[src/rtl/util_sgmii_pkg.sv]
// Shared types and constants for the SGMII link monitor: FSM state encoding,
// PCS status_vector bit positions and speed codes.
package util_sgmii_pkg;

  typedef enum logic [2:0] {
    ST_DOWN,
    ST_QUALIFY,
    ST_UP,
    ST_RECOVER,
    ST_HOLDOFF
  } link_mon_state_t;

  localparam int STS_LINK      = 0;
  localparam int STS_SYNC      = 1;
  localparam int STS_SPEED_LSB = 10;
  localparam int STS_DUPLEX    = 12;

  localparam logic [1:0] SPEED_10M  = 2'b00;
  localparam logic [1:0] SPEED_100M = 2'b01;
  localparam logic [1:0] SPEED_1G   = 2'b10;

  function automatic int max_of(input int a, input int b);
    return (a > b) ? a : b;
  endfunction

endpackage

[src/rtl/util_sync_ff.sv]
// Two-flop synchroniser for quasi-static status bits crossing into clk.
// Both stages reset to zero.
module util_sync_ff #(
  parameter int WIDTH = 1
) (
  input  logic             clk,
  input  logic             rst,
  input  logic [WIDTH-1:0] d,
  output logic [WIDTH-1:0] q
);

  logic [WIDTH-1:0] meta;

  // NOTE: sequential state uses non-blocking assignments so every flop samples
  // pre-edge values; blocking here would collapse the two stages into one.
  always_ff @(posedge clk) begin
    if (rst) begin
      meta <= '0;
      q    <= '0;
    end else begin
      meta <= d;
      q    <= meta;
    end
  end

endmodule

[src/rtl/util_sgmii_link_monitor.sv]
// SGMII PCS/PMA link supervisor: debounced link_up, speed/duplex latch, PCS
// reset on sync timeout, event counters. Optional irq via UTIL_SGMII_LINK_MONITOR_IRQ_EN.
module util_sgmii_link_monitor
  import util_sgmii_pkg::*;
#(
  parameter int DEBOUNCE_CYCLES = 1250000,
  parameter int SYNC_TIMEOUT    = 12500000,
  parameter int RESET_CYCLES    = 16,
  parameter int HOLDOFF_CYCLES  = 1250000,
  parameter int COUNT_WIDTH     = 16
) (
  input  logic                   clk,
  input  logic                   rst,
  input  logic                   link_status,
  input  logic                   link_sync,
  input  logic [1:0]             speed,
  input  logic                   duplex,
  input  logic                   clr_counters,
  output logic                   link_up,
  output logic [1:0]             link_speed,
  output logic                   link_duplex,
  output logic                   pcs_reset,
  output logic [COUNT_WIDTH-1:0] link_down_count,
  output logic [COUNT_WIDTH-1:0] retrain_count
`ifdef UTIL_SGMII_LINK_MONITOR_IRQ_EN
  ,
  output logic                   irq,
  input  logic                   irq_ack
`endif
);

  localparam int TIMER_MAX = max_of(max_of(DEBOUNCE_CYCLES, SYNC_TIMEOUT),
                                    max_of(RESET_CYCLES, HOLDOFF_CYCLES));
  localparam int TIMER_W   = $clog2(TIMER_MAX + 1);

  typedef logic [TIMER_W-1:0] timer_t;

  localparam timer_t DEB_LAST  = timer_t'(DEBOUNCE_CYCLES - 1);
  localparam timer_t TO_LAST   = timer_t'(SYNC_TIMEOUT - 1);
  localparam timer_t RST_LAST  = timer_t'(RESET_CYCLES - 1);
  localparam timer_t HOLD_LAST = timer_t'(HOLDOFF_CYCLES - 1);
  localparam logic [COUNT_WIDTH-1:0] CNT_MAX = '1;

  link_mon_state_t state, next_state;
  timer_t          timer, timer_next;
  logic            status_s, sync_s, link_ok;
  logic            qual_done, drop_evt, retrain_evt;

  util_sync_ff #(.WIDTH(1)) u_sync_status (
    .clk (clk),
    .rst (rst),
    .d   (link_status),
    .q   (status_s)
  );

  util_sync_ff #(.WIDTH(1)) u_sync_sync (
    .clk (clk),
    .rst (rst),
    .d   (link_sync),
    .q   (sync_s)
  );

  assign link_ok = status_s & sync_s;

  // NOTE: every output of this block gets a default before the case, so no
  // path leaves a signal unassigned and no latch is inferred.
  always_comb begin
    next_state  = state;
    timer_next  = timer + 1'b1;
    qual_done   = 1'b0;
    drop_evt    = 1'b0;
    retrain_evt = 1'b0;
    unique case (state)
      ST_DOWN: begin
        if (link_ok) begin
          next_state = ST_QUALIFY;
          timer_next = '0;
        end else if (timer == TO_LAST) begin
          next_state  = ST_RECOVER;
          timer_next  = '0;
          retrain_evt = 1'b1;
        end
      end
      ST_QUALIFY: begin
        // A drop on the final debounce cycle still aborts qualification.
        if (!link_ok) begin
          next_state = ST_DOWN;
          timer_next = '0;
        end else if (timer == DEB_LAST) begin
          next_state = ST_UP;
          timer_next = '0;
          qual_done  = 1'b1;
        end
      end
      ST_UP: begin
        timer_next = '0;
        if (!link_ok) begin
          next_state = ST_DOWN;
          drop_evt   = 1'b1;
        end
      end
      ST_RECOVER: begin
        if (timer == RST_LAST) begin
          next_state = ST_HOLDOFF;
          timer_next = '0;
        end
      end
      ST_HOLDOFF: begin
        if (timer == HOLD_LAST) begin
          next_state = ST_DOWN;
          timer_next = '0;
        end
      end
      default: begin
        next_state = ST_DOWN;
        timer_next = '0;
      end
    endcase
  end

  always_ff @(posedge clk) begin
    if (rst) begin
      state       <= ST_DOWN;
      timer       <= '0;
      link_up     <= 1'b0;
      link_speed  <= SPEED_10M;
      link_duplex <= 1'b0;
      pcs_reset   <= 1'b0;
    end else begin
      state     <= next_state;
      timer     <= timer_next;
      link_up   <= (next_state == ST_UP);
      // Retimed off the state register: glitch-free, trails RECOVER by a cycle.
      pcs_reset <= (state == ST_RECOVER);
      if (qual_done) begin
        link_speed  <= speed;
        link_duplex <= duplex;
      end
    end
  end

  // Clear has priority over a coincident increment; counts saturate.
  always_ff @(posedge clk) begin
    if (rst || clr_counters) begin
      link_down_count <= '0;
      retrain_count   <= '0;
    end else begin
      if (drop_evt && (link_down_count != CNT_MAX))
        link_down_count <= link_down_count + 1'b1;
      if (retrain_evt && (retrain_count != CNT_MAX))
        retrain_count <= retrain_count + 1'b1;
    end
  end

`ifdef UTIL_SGMII_LINK_MONITOR_IRQ_EN
  logic irq_set;

  assign irq_set = ((next_state == ST_UP) != link_up) || retrain_evt;

  always_ff @(posedge clk) begin
    if (rst)          irq <= 1'b0;
    else if (irq_set) irq <= 1'b1;
    else if (irq_ack) irq <= 1'b0;
  end
`endif

endmodule
[config.mk]
export PLATFORM = ihp-sg13g2
export DESIGN_NAME = util_sgmii_link_monitor
export DESIGN_NICKNAME = d
export VERILOG_FILES = /design/src/rtl/util_sgmii_pkg.sv /design/src/rtl/util_sync_ff.sv /design/src/rtl/util_sgmii_link_monitor.sv
export SDC_FILE = /design/constraint.sdc
export NUM_CORES = 1
export LEC_CHECK = 0
export BUFFER_PORTS_ARGS = -buffer_cell sg13g2_buf_2
export CAP_MARGIN = 20
export CORE_ASPECT_RATIO = 1.2
export CORE_UTILIZATION = 55
export CTS_BUF_LIST = sg13g2_buf_8
export DETAILED_ROUTE_END_ITERATION = 7
export GPL_TIMING_DRIVEN = 0
export PLACE_DENSITY = 0.77
export RECOVER_POWER = 50
export SLEW_MARGIN = 20
export SYNTH_ARGS = -nofsm -noshare
export SYNTH_HDL_FRONTEND = slang
export SYNTH_SLANG_ARGS = --single-unit
[constraint.sdc]
create_clock -name clk -period 3.5 [get_ports clk]
set_clock_uncertainty 0.15 [all_clocks]
set_input_delay 0.7 -clock clk [delete_from_list [all_inputs] [get_ports clk]]
set_output_delay 0.7 -clock clk [all_outputs]
set_load 0.05 [all_outputs]
==> results_dict.tcl, run 1 <==
set metrics [dict create \
    critPathLaunchType "input pin" \
    drv_fanout 1 \
    placedCellCount 544 \
    clock.fmax_mhz 504.1 \
    clk_path_buf_depth 2 \
    globalRouteTotalUtil 0.08393 \
    min_period_ns 1.984 \
    r2r_end "retrain_count[4]" \
    max_cap_viol_count 0 \
    finalHoldViolations 0 \
    cts-root-buf "buf_8" \
    fin_ws_ns 1.516 \
    synth_xor_area_frac 0.06898 \
    gr-usage-metal2 0.2469 \
    cts_buffers 17 \
    seqPwrFrac 0.631 \
    ys_ff_latch 68 \
    crit_chain "buf_1 > buf_1 > or2_1 > buf_1 > buf_1 > buf_1 > buf_1 > buf_1 > nor2_1" \
    routed_wirelength_microns 12700 \
    power_switching_w 0.0002506 \
    placementRows 32 \
    die_x_microns 137.6 \
    n_tap_cell 0 \
    place_congestion 0.5162 \
    ys.flop_type "dfrbpq_1" \
    synthSimpleGateAreaFrac 0.2924 \
    ctsHoldBuffers 0 \
    syn_area_per_cell_sq_um 16.53 \
    place_hpwl_microns 9711 \
    fin_area_sq_um 8310 \
    path_clk_slew_ns 0.03 \
    nFillCells 626 \
    vias 3361 \
    die-area_sq_um 21750 \
    clk_latency_ns 0.23 \
    critPathArrivalTime_ns 1.94 \
    status "finished with violations" \
    cp_max_fo 8 \
    pre_cts_slack_ns 1.275 \
    synth_area_leaders "dfrbpq_1 48%, nand4_1 4.1%, xor2_1 3.6%" \
    post-cts-setup-buffer-count 0 \
    setup_viol 0 \
    layout_common_cells "69 x buf_1, 68 x dfrbpq_1, 68 x tiehi" \
    synth_compound_area_frac 0.08571 \
    antenna_found_initial 0 \
    critPathTopFamily "buffers and inverters" \
    die_h_microns 158.1 \
    combPwrFrac 0.018 \
    initial_core_util 0.5615 \
    worst_slew_pin_slew_ns 0.5574 \
    p_sw_frac 0.1492 \
    finalMaxSlewViolations 0 \
    drc 0 \
    path_class "input pin to register" \
    ys_seq_area_frac 0.4797 \
    hold_path_class "register to register" \
    grt_max_degree 17 \
    cts_tree "done" \
    muxShareOfSynthArea 0.007839 \
    reg2regPathDepth 10 \
    dpl_cell_area_sq_um 7922 \
    h-tree-depth 4 \
    use_metal4 0.004241 \
    syn_inst 420 \
    synthesis.area_sq_um 6944 \
    internal_power_w 0.001429 \
    synth_comb_area_leader "simple AND/OR/NAND/NOR gates" \
    finalNonFillerCells 573 \
    ff2ff_setup_slack_ns 1.53 \
    crit_path_frequent_cell "buf_1" \
    drtIter0Drc 316 \
    drtAntennaViolNets 0 \
    power.density_nw_per_um2 202.2 \
    num_io_pins 45 \
    violations "fanout limit" \
    crit_buf_inv 7 \
    grt-busiest-layer "Metal2" \
    ir_worst_vdd_mv 1.755 \
    drtPass1Iterations 6 \
    worstHoldPathCells 1 \
    nets 571 \
    r2r_start "state[2]" \
    end_kind "register" \
    timing.setup.tns_ns 0 \
    fp.coreArea_sq_um 12370 \
    drive_gt1_frac 0.07679 \
    ys_types 33 \
    portBuffers 43 \
    yosysTopAreaCellShare 0.4797 \
    layout_commonest_cell "buf_1" \
    hp-start "u_sync_status.meta" \
    diodes 0 \
    hold_path_end "u_sync_status.q" \
    area_delta_synth_final_pct 19.68 \
    p_leak_nw 290.9 \
    cts_resized 0 \
    share_clk_of_total_power 0.350 \
    cts.sinks 68 \
    crit_required_ns 3.45 \
    grt_pass1_vias 3270 \
    rsz0062_at_grt "no" \
    via_per_inst 5.866 \
    max_slew_margin 0.7777 \
    worst_path_max_delay_cell "buf_1" \
    grt_util_metal3 0.1070 \
    min_period_over_period 0.5668 \
    grt_pass1_wl_microns 20430 \
    yosysTopAreaCell "dfrbpq_1" \
    grt_overflow 0 \
    routedWlPerCell_microns 22.16 \
    synth_warnings 1 \
    slowest_delay_ns 0.21 \
]
-- metrics by stage --
stage | total power [W] | util | hold slack (ns)
4_1_cts | 0.001690 | 0.6783 | 0.1190
2_1_floorplan | 0.001089 | - | 0.09636
5_1_grt | 0.001733 | 0.6719 | 0.1315
6_report | 0.001680 | 0.6719 | 0.1163
3_3_place_gp | 0.001096 | 0.6323 | 0.09918
3_5_place_dp | 0.001099 | 0.6406 | 0.1083
-- kinds of logic (layout without fill, tap and decap cells) --
logic type | Yosys count | after routing
and+or+nand+nor | 206 | 206
DFF | 68 | 68
AOI/OAI and AO/OA | 60 | 60
buffers and inverters | 49 | 135
xor gates and xnor gates | 33 | 33
muxes | 3 | 3
other | 1 | 68
-- Yosys cell counts (3+ instances only) --
cell,instances
buf_8,3
nor4_2,3
or4_1,5
or2_1,8
nand4_1,26
o21ai_1,23
nor4_1,9
and3_1,6
a21oi_1,27
nand3_1,23
xor2_1,17
and2_1,13
buf_1,18
a221oi_1,6
and4_1,8
nand2_1,23
or3_1,12
nor2_1,33
buf_2,7
inv_1,17
xnor2_1,16
buf_4,3
nor3_2,3
dfrbpq_1,68
nor3_1,26
mux2_1,3
nor2b_1,5
-- power by group through the flow --
stage | clock [W] | sequential, W | combinational, W
2_1_floorplan | 0 | 0.00107 | 0.0000199
3_3_place_gp | 0 | 0.00107 | 0.0000267
3_5_place_dp | 0 | 0.00107 | 0.0000293
4_1_cts | 0.000601 | 0.00106 | 0.0000295
5_1_grt | 0.000637 | 0.00106 | 0.0000353
6_report | 0.000589 | 0.00106 | 0.0000309
-- layer usage --
layer | routed length, microns | part of all wire | up-vias
Metal1 | - | - | 1766
Metal4 | 654 | 0.052 | 2
Metal2 | 7077 | 0.56 | 1498
Metal3 | 4949 | 0.39 | 95
Metal5 | 14 | 0.0011 | -
-- registers in the layout (all words and copies together), names as in the netlist --
name                count
state                   3
link_down_count        16
u_sync_status.meta      1
retrain_count          16
timer                  24
pcs_reset               1
link_duplex             1
link_speed              2
link_up                 1
u_sync_status.q         1
u_sync_sync.meta        1
u_sync_sync.q           1
-- worst max path at each step --
stage                  start             endpoint  slack (ns)  cells after the start
CTS                      rst  link_down_count[11]        1.51                      9
finish                   rst  link_down_count[11]        1.52                      9
global placement         rst   link_down_count[6]        1.59                      6
global route        state[2]     retrain_count[3]        1.40                     10
detailed placement       rst  link_down_count[11]        1.28                      9
floorplan                rst   link_down_count[0]        1.86                      6
-- cell type report --
cell class / instances / area, sq um / share of cell area
tie: 68 / 493.5 / 0.05939
sequential: 68 / 3331 / 0.4009
multi-input combinational: 302 / 3148 / 0.3788
inverter: 17 / 92.53 / 0.01114
clock inverter: 12 / 65.32 / 0.007860
timing repair buffer: 57 / 426.4 / 0.05131
clock buffer: 17 / 401.0 / 0.04825
buffer: 32 / 352.0 / 0.04236
(Power assumes the default switching activity.)
==> run 2, diff against run 1 <==
- CORE_UTILIZATION: 55 -> 54
- PLACE_DENSITY: 0.77 -> 0.79
- clock period: 3.5 -> 1.6 ns (I/O delays scaled with it)
==> run 2 against run 1 <==
  * The run ends with fanout limit, setup timing unresolved
  * Sequential power rose by 120%
  * Critical path depth stayed put
  * Sequential share of layout area is 2.3 points lower
  * Worst hold slack got worse by 0.019 ns
  * Worst setup slack got worse by 1.6 ns
  * First-iteration DRC count is 10% lower
  * Utilization up 3.7 points
  * Non-clock buffer count rose by 34
==> results_dict.tcl, run 2 (same netlist as run 1, synthesis figures left out) <==
set metrics [dict create \
    drtAntennaViolNets 0 \
    cp_max_fo 8 \
    clk_path_buf_depth 2 \
    top_register "timer" \
    nets 605 \
    largestRegisters "timer (24), link_down_count (16), retrain_count (16)" \
    num_io_pins 45 \
    min_period_ns 1.646 \
    hold_path_class "input pin to register" \
    power.density_nw_per_um2 416.6 \
    rsz0062_at_grt "yes" \
    grt_pass1_vias 3411 \
    layout_common_cells "79 x buf_1, 68 x tiehi, 60 x dfrbpq_1" \
    placementRows 32 \
    power_switching_w 0.0005563 \
    largest_reg_flops 24 \
    setup_viol 8 \
    min_period_over_period 1.029 \
    crit_chain "buf_1 > nand3_1 > nor3_2 > nand4_1 > buf_4 > buf_16 > buf_16 > or3_1 > a21oi_2" \
    worst_slew_pin_slew_ns 0.2740 \
    drtPass1Iterations 4 \
    grt_pass1_wl_microns 21830 \
    finalHoldViolations 0 \
    max_cap_viol_count 0 \
    clk_latency_ns 0.23 \
    grt_max_degree 17 \
    drtIter0Drc 283 \
    fin_ws_ns -0.04571 \
    slowest_delay_ns 0.20 \
    max_slew_margin 0.8907 \
    place_congestion 0.5105 \
    critPathLaunchType "register" \
    vias 3659 \
    die_h_microns 159.2 \
    area_delta_synth_final_pct 27.49 \
    globalRouteTotalUtil 0.08656 \
    timing.setup.tns_ns -0.2426 \
    ir_worst_vdd_mv 6.749 \
    cts-root-buf "buf_8" \
    cts_tree "done" \
    routed_wirelength_microns 14070 \
    multi_input_area_sq_um 3237 \
    status "finished with violations" \
    seqCellArea_sq_um 3346 \
    cts.sinks 68 \
    crit_buf_inv 4 \
    grt_overflow 0 \
    drive_gt1_frac 0.1499 \
    die-area_sq_um 22050 \
    die_x_microns 138.5 \
    p_leak_nw 274.6 \
    finalNonFillerCells 607 \
    portBuffers 43 \
    crit_path_frequent_cell "buf_16" \
    violations "fanout limit, setup timing" \
    cts_buffers 17 \
    drv_fanout 1 \
    ctsHoldBuffers 0 \
    nFillCells 598 \
    n_tap_cell 0 \
    routedWlPerCell_microns 23.18 \
    antenna_found_initial 0 \
    clock.fmax_mhz 607.6 \
    drc 0 \
    end_kind "register" \
    internal_power_w 0.003131 \
    p_sw_frac 0.1508 \
    h-tree-depth 4 \
    finalMaxSlewViolations 0 \
    seqPwrFrac 0.629 \
    initial_core_util 0.5563 \
    combPwrFrac 0.020 \
    crit_required_ns 1.55 \
    layout_commonest_cell "buf_1" \
    hold_ws_ns 0.09752 \
    via_per_inst 6.028 \
    share_clk_of_total_power 0.351 \
    diodes 0 \
    critPathArrivalTime_ns 1.60 \
    path_class "register to register" \
    path_clk_slew_ns 0.03 \
    fp.coreArea_sq_um 12480 \
    placedCellCount 544 \
    critPathTopFamily "simple AND/OR/NAND/NOR gates" \
    worst_path_max_delay_cell "nand3_1" \
    place_hpwl_microns 9860 \
]
-- run 2: cell count changes in the layout (fill, tap and decap cells not counted), moves of 6 or more --
cell and change:
buf_2 +17, dfrbpq_2 +8, buf_1 +10, a21oi_2 +6, a21oi_1 -6, dfrbpq_1 -8
-- run 2: routing by layer --
metal / wire length (microns) / vias to the layer above / GRT usage
Metal3: 5316 / 181 / 0.1140
Metal2: 7849 / 1643 / 0.2475
Metal4: 893 / 2 / 0.001671
Metal5: 9 / - / 0
Metal1: - / 1833 / -
-- run 2: layout make-up --
class / instances / area share
clock buffers: 17 / 0.04530
multi-input cells: 302 / 0.3656
clock inverters: 12 / 0.007379
plain buffers: 30 / 0.03628
inverters: 17 / 0.01045
tie cells: 68 / 0.05575
repair buffers: 93 / 0.1013
flip-flops and latches: 68 / 0.3779
-- run 2: what timing repair did --
action / CTS / global route
setup buffers: 17 / 20
pin swaps: 13 / 17
cloned: 0 / 0
resized for setup: 17 / 34
endpoints found under the setup margin: 35 / 45
-- run 2: per-stage QoR --
step / worst slack (ns) / total power [W] / util / cell area (sq um)
2_1_floorplan: 0.06443 / 0.002382 / - / 7430
3_5_place_dp: -0.3975 / 0.002404 / 0.6346 / 7922
3_3_place_gp: -0.1617 / 0.002398 / 0.6265 / 7820
4_1_cts: -0.002892 / 0.003696 / 0.6879 / 8588
5_1_grt: -0.1406 / 0.003789 / 0.7092 / 8852
6_report: -0.04571 / 0.003688 / 0.7092 / 8852
-- run 2: worst paths after layout --
check / startpoint / endpoint / slack, ns / cells after the start
min reg2reg: u_sync_sync.meta / u_sync_sync.q / 0.11 / 1
max reg2reg: timer[20] / retrain_count[4] / -0.05 / 9
min: link_sync / u_sync_sync.meta / 0.1 / 2
max: timer[20] / retrain_count[4] / -0.05 / 9
-- run 2: power groups by stage --
stage	clock, W	combinational, W	sequential (W)
after global routing	0.00138	0.0000845	0.00232
final	0.00129	0.0000741	0.00232
after floorplan	0	0.0000434	0.00234
after CTS	0.00131	0.0000678	0.00232
after detailed placement	0	0.0000636	0.00234
after global placement	0	0.0000582	0.00234
-- run 2: worst register-to-register path: stages, from the launching register on --
cell and delay (ns):
dfrbpq_1 0.17, buf_1 0.16, nand3_1 0.20, nor3_2 0.14
nand4_1 0.19, buf_4 0.14, buf_16 0.08, buf_16 0.07
or3_1 0.15, a21oi_2 0.07
==> run 3, diff against run 2 <==
==> constraint.sdc (replaced) <==
create_clock -name clk -period 1.6 [get_ports clk]
set_clock_uncertainty 0.15 [all_clocks]
set_input_delay 0.16 -clock clk [delete_from_list [all_inputs] [get_ports clk]]
set_output_delay 0.16 -clock clk [all_outputs]
set_load 0.05 [all_outputs]
==> run 3 against run 2 <==
  * The run still ends with fanout limit, setup timing unresolved
  * Non-clock buffer count up 3
  * Via count decreased by 0.25%
  * Critical endpoint unchanged
  * Sequential power is essentially flat
  * Total power about the same
==> results_dict.tcl, run 3 (same netlist as run 1, synthesis figures left out) <==
set metrics [dict create \
    status "finished with violations" \
    violations "fanout limit, setup timing" \
    area_delta_synth_final_pct 28.33 \
    layout_common_cells "80 x buf_1, 68 x tiehi, 60 x dfrbpq_1" \
    cts_tree "done" \
    clock.fmax_mhz 612.7 \
    largest_reg_flops 24 \
    drtAntennaViolNets 0 \
    rsz0062_at_grt "yes" \
    nFillCells 592 \
    top_register "timer" \
    multi_input_area_sq_um 3248 \
    worst_slew_pin_slew_ns 0.2691 \
    drive_gt1_frac 0.1492 \
    cts.sinks 68 \
    critPathLaunchType "register" \
    diodes 0 \
    place_hpwl_microns 9860 \
    clk_path_buf_depth 2 \
    grt-busiest-layer "Metal2" \
    max_cap_viol_count 0 \
    hold_path_class "input pin to register" \
    grt_util_metal3 0.1146 \
    finalHoldViolations 0 \
    cts-root-buf "buf_8" \
    fin_ws_ns -0.03217 \
    end_kind "register" \
    drc 0 \
    crit_required_ns 1.55 \
    layout_commonest_cell "buf_1" \
    finalMaxSlewViolations 0 \
    cts_buffers 17 \
    timing.setup.tns_ns -0.1154 \
    cp_max_fo 8 \
    drtIter0Drc 261 \
    path_clk_slew_ns 0.03 \
    ir_worst_vdd_mv 6.752 \
    gr-usage-metal2 0.2502 \
    fp.coreArea_sq_um 12480 \
    grt_pass1_vias 3430 \
    critPathArrivalTime_ns 1.58 \
    place_congestion 0.5105 \
    vias 3650 \
    initial_core_util 0.5563 \
    die_x_microns 138.5 \
    min_period_ns 1.632 \
    nets 608 \
    p_leak_nw 272.3 \
    grt_pass1_wl_microns 22020 \
    grt_max_degree 17 \
    fin_util 0.7138 \
    power.density_nw_per_um2 414.3 \
    use_metal4 0.001671 \
    hold_ws_ns 0.01639 \
    grt_overflow 0 \
    n_tap_cell 0 \
    antenna_found_initial 0 \
    clk_latency_ns 0.23 \
    min_period_over_period 1.020 \
    routedWlPerCell_microns 23.17 \
    num_io_pins 45 \
    via_per_inst 5.984 \
    drv_fanout 1 \
    max_slew_margin 0.8927 \
    drtPass1Iterations 7 \
    largestRegisters "timer (24), link_down_count (16), retrain_count (16)" \
    path_class "register to register" \
    die_h_microns 159.2 \
    placementRows 32 \
    routed_wirelength_microns 14130 \
    seqCellArea_sq_um 3346 \
    h-tree-depth 4 \
    portBuffers 43 \
    setup_viol 8 \
    die-area_sq_um 22050 \
    globalRouteTotalUtil 0.08733 \
]
==> run 3: cell count changes in the layout (fill, tap and decap cells not counted) <==
| cell | delta |
|---|---|
| nor4_1 | -1 |
| buf_2 | -1 |
| dlygate4sd3_1 | +3 |
| nor4_2 | +1 |
| buf_1 | +1 |
==> run 3: power by group <==
group,switching [W],internal (W),total [W]
Clock,0.000498,0.000794,0.00129
Combinational,0.0000536,0.0000244,0.0000780
Sequential,0.00000495,0.00232,0.00232
Total,0.000557,0.00313,0.00369
==> run 3: worst paths after layout <==
kind | from | to | slack (ns) | cells past startpoint
hold reg to reg | u_sync_sync.meta | u_sync_sync.q | 0.11 | 1
setup / recovery | timer[20] | retrain_count[4] | -0.03 | 9
hold / removal | clr_counters | retrain_count[11] | 0.02 | 4
setup reg to reg | timer[20] | retrain_count[4] | -0.03 | 9
==> run 3: layout make-up <==
class                   count  share of cell area
clock buffers              17             0.04500
repair buffers             96              0.1059
plain buffers              30             0.03604
inverters                  17             0.01038
tie cells                  68             0.05539
flip-flops and latches     68              0.3755
multi-input cells         302              0.3645
clock inverters            12            0.007330
==> run 3: metal layers <==
layer   share of wire  vias up  wire (microns)
Metal1              -     1841               -
Metal3           0.38      157            5315
Metal4          0.061        2             858
Metal5        0.00078        -              11
Metal2           0.56     1650            7949
==> run 3: worst max-delay path: stages (launching register included) <==
cell and delay, ns:
dfrbpq_1 0.17, buf_1 0.16, nand3_1 0.20, nor3_2 0.14
nand4_1 0.18, buf_4 0.14, buf_16 0.08, buf_16 0.07
or3_1 0.15, a21oi_2 0.07
==> run 3: timing repair <==
| item | CTS | global route |
|---|---|---|
| hold buffers | 3 | 0 |
| endpoints found under the setup margin | 35 | 41 |
| pin swaps | 13 | 18 |
| endpoints found under the hold margin | 3 | 0 |
| resized for setup | 17 | 33 |
| setup buffers | 17 | 20 |
==> run 3: metrics by stage <==
step | setup WS [ns] | instances | instance area [sq um] | total power [W]
2_1_floorplan | 0.06443 | 487 | 7430 | 0.002382
3_3_place_gp | -0.1617 | 530 | 7820 | 0.002398
3_5_place_dp | -0.3975 | 544 | 7922 | 0.002404
4_1_cts | -0.002892 | 593 | 8637 | 0.003701
5_1_grt | -0.1446 | 610 | 8911 | 0.003793
6_report | -0.03217 | 610 | 8911 | 0.003692
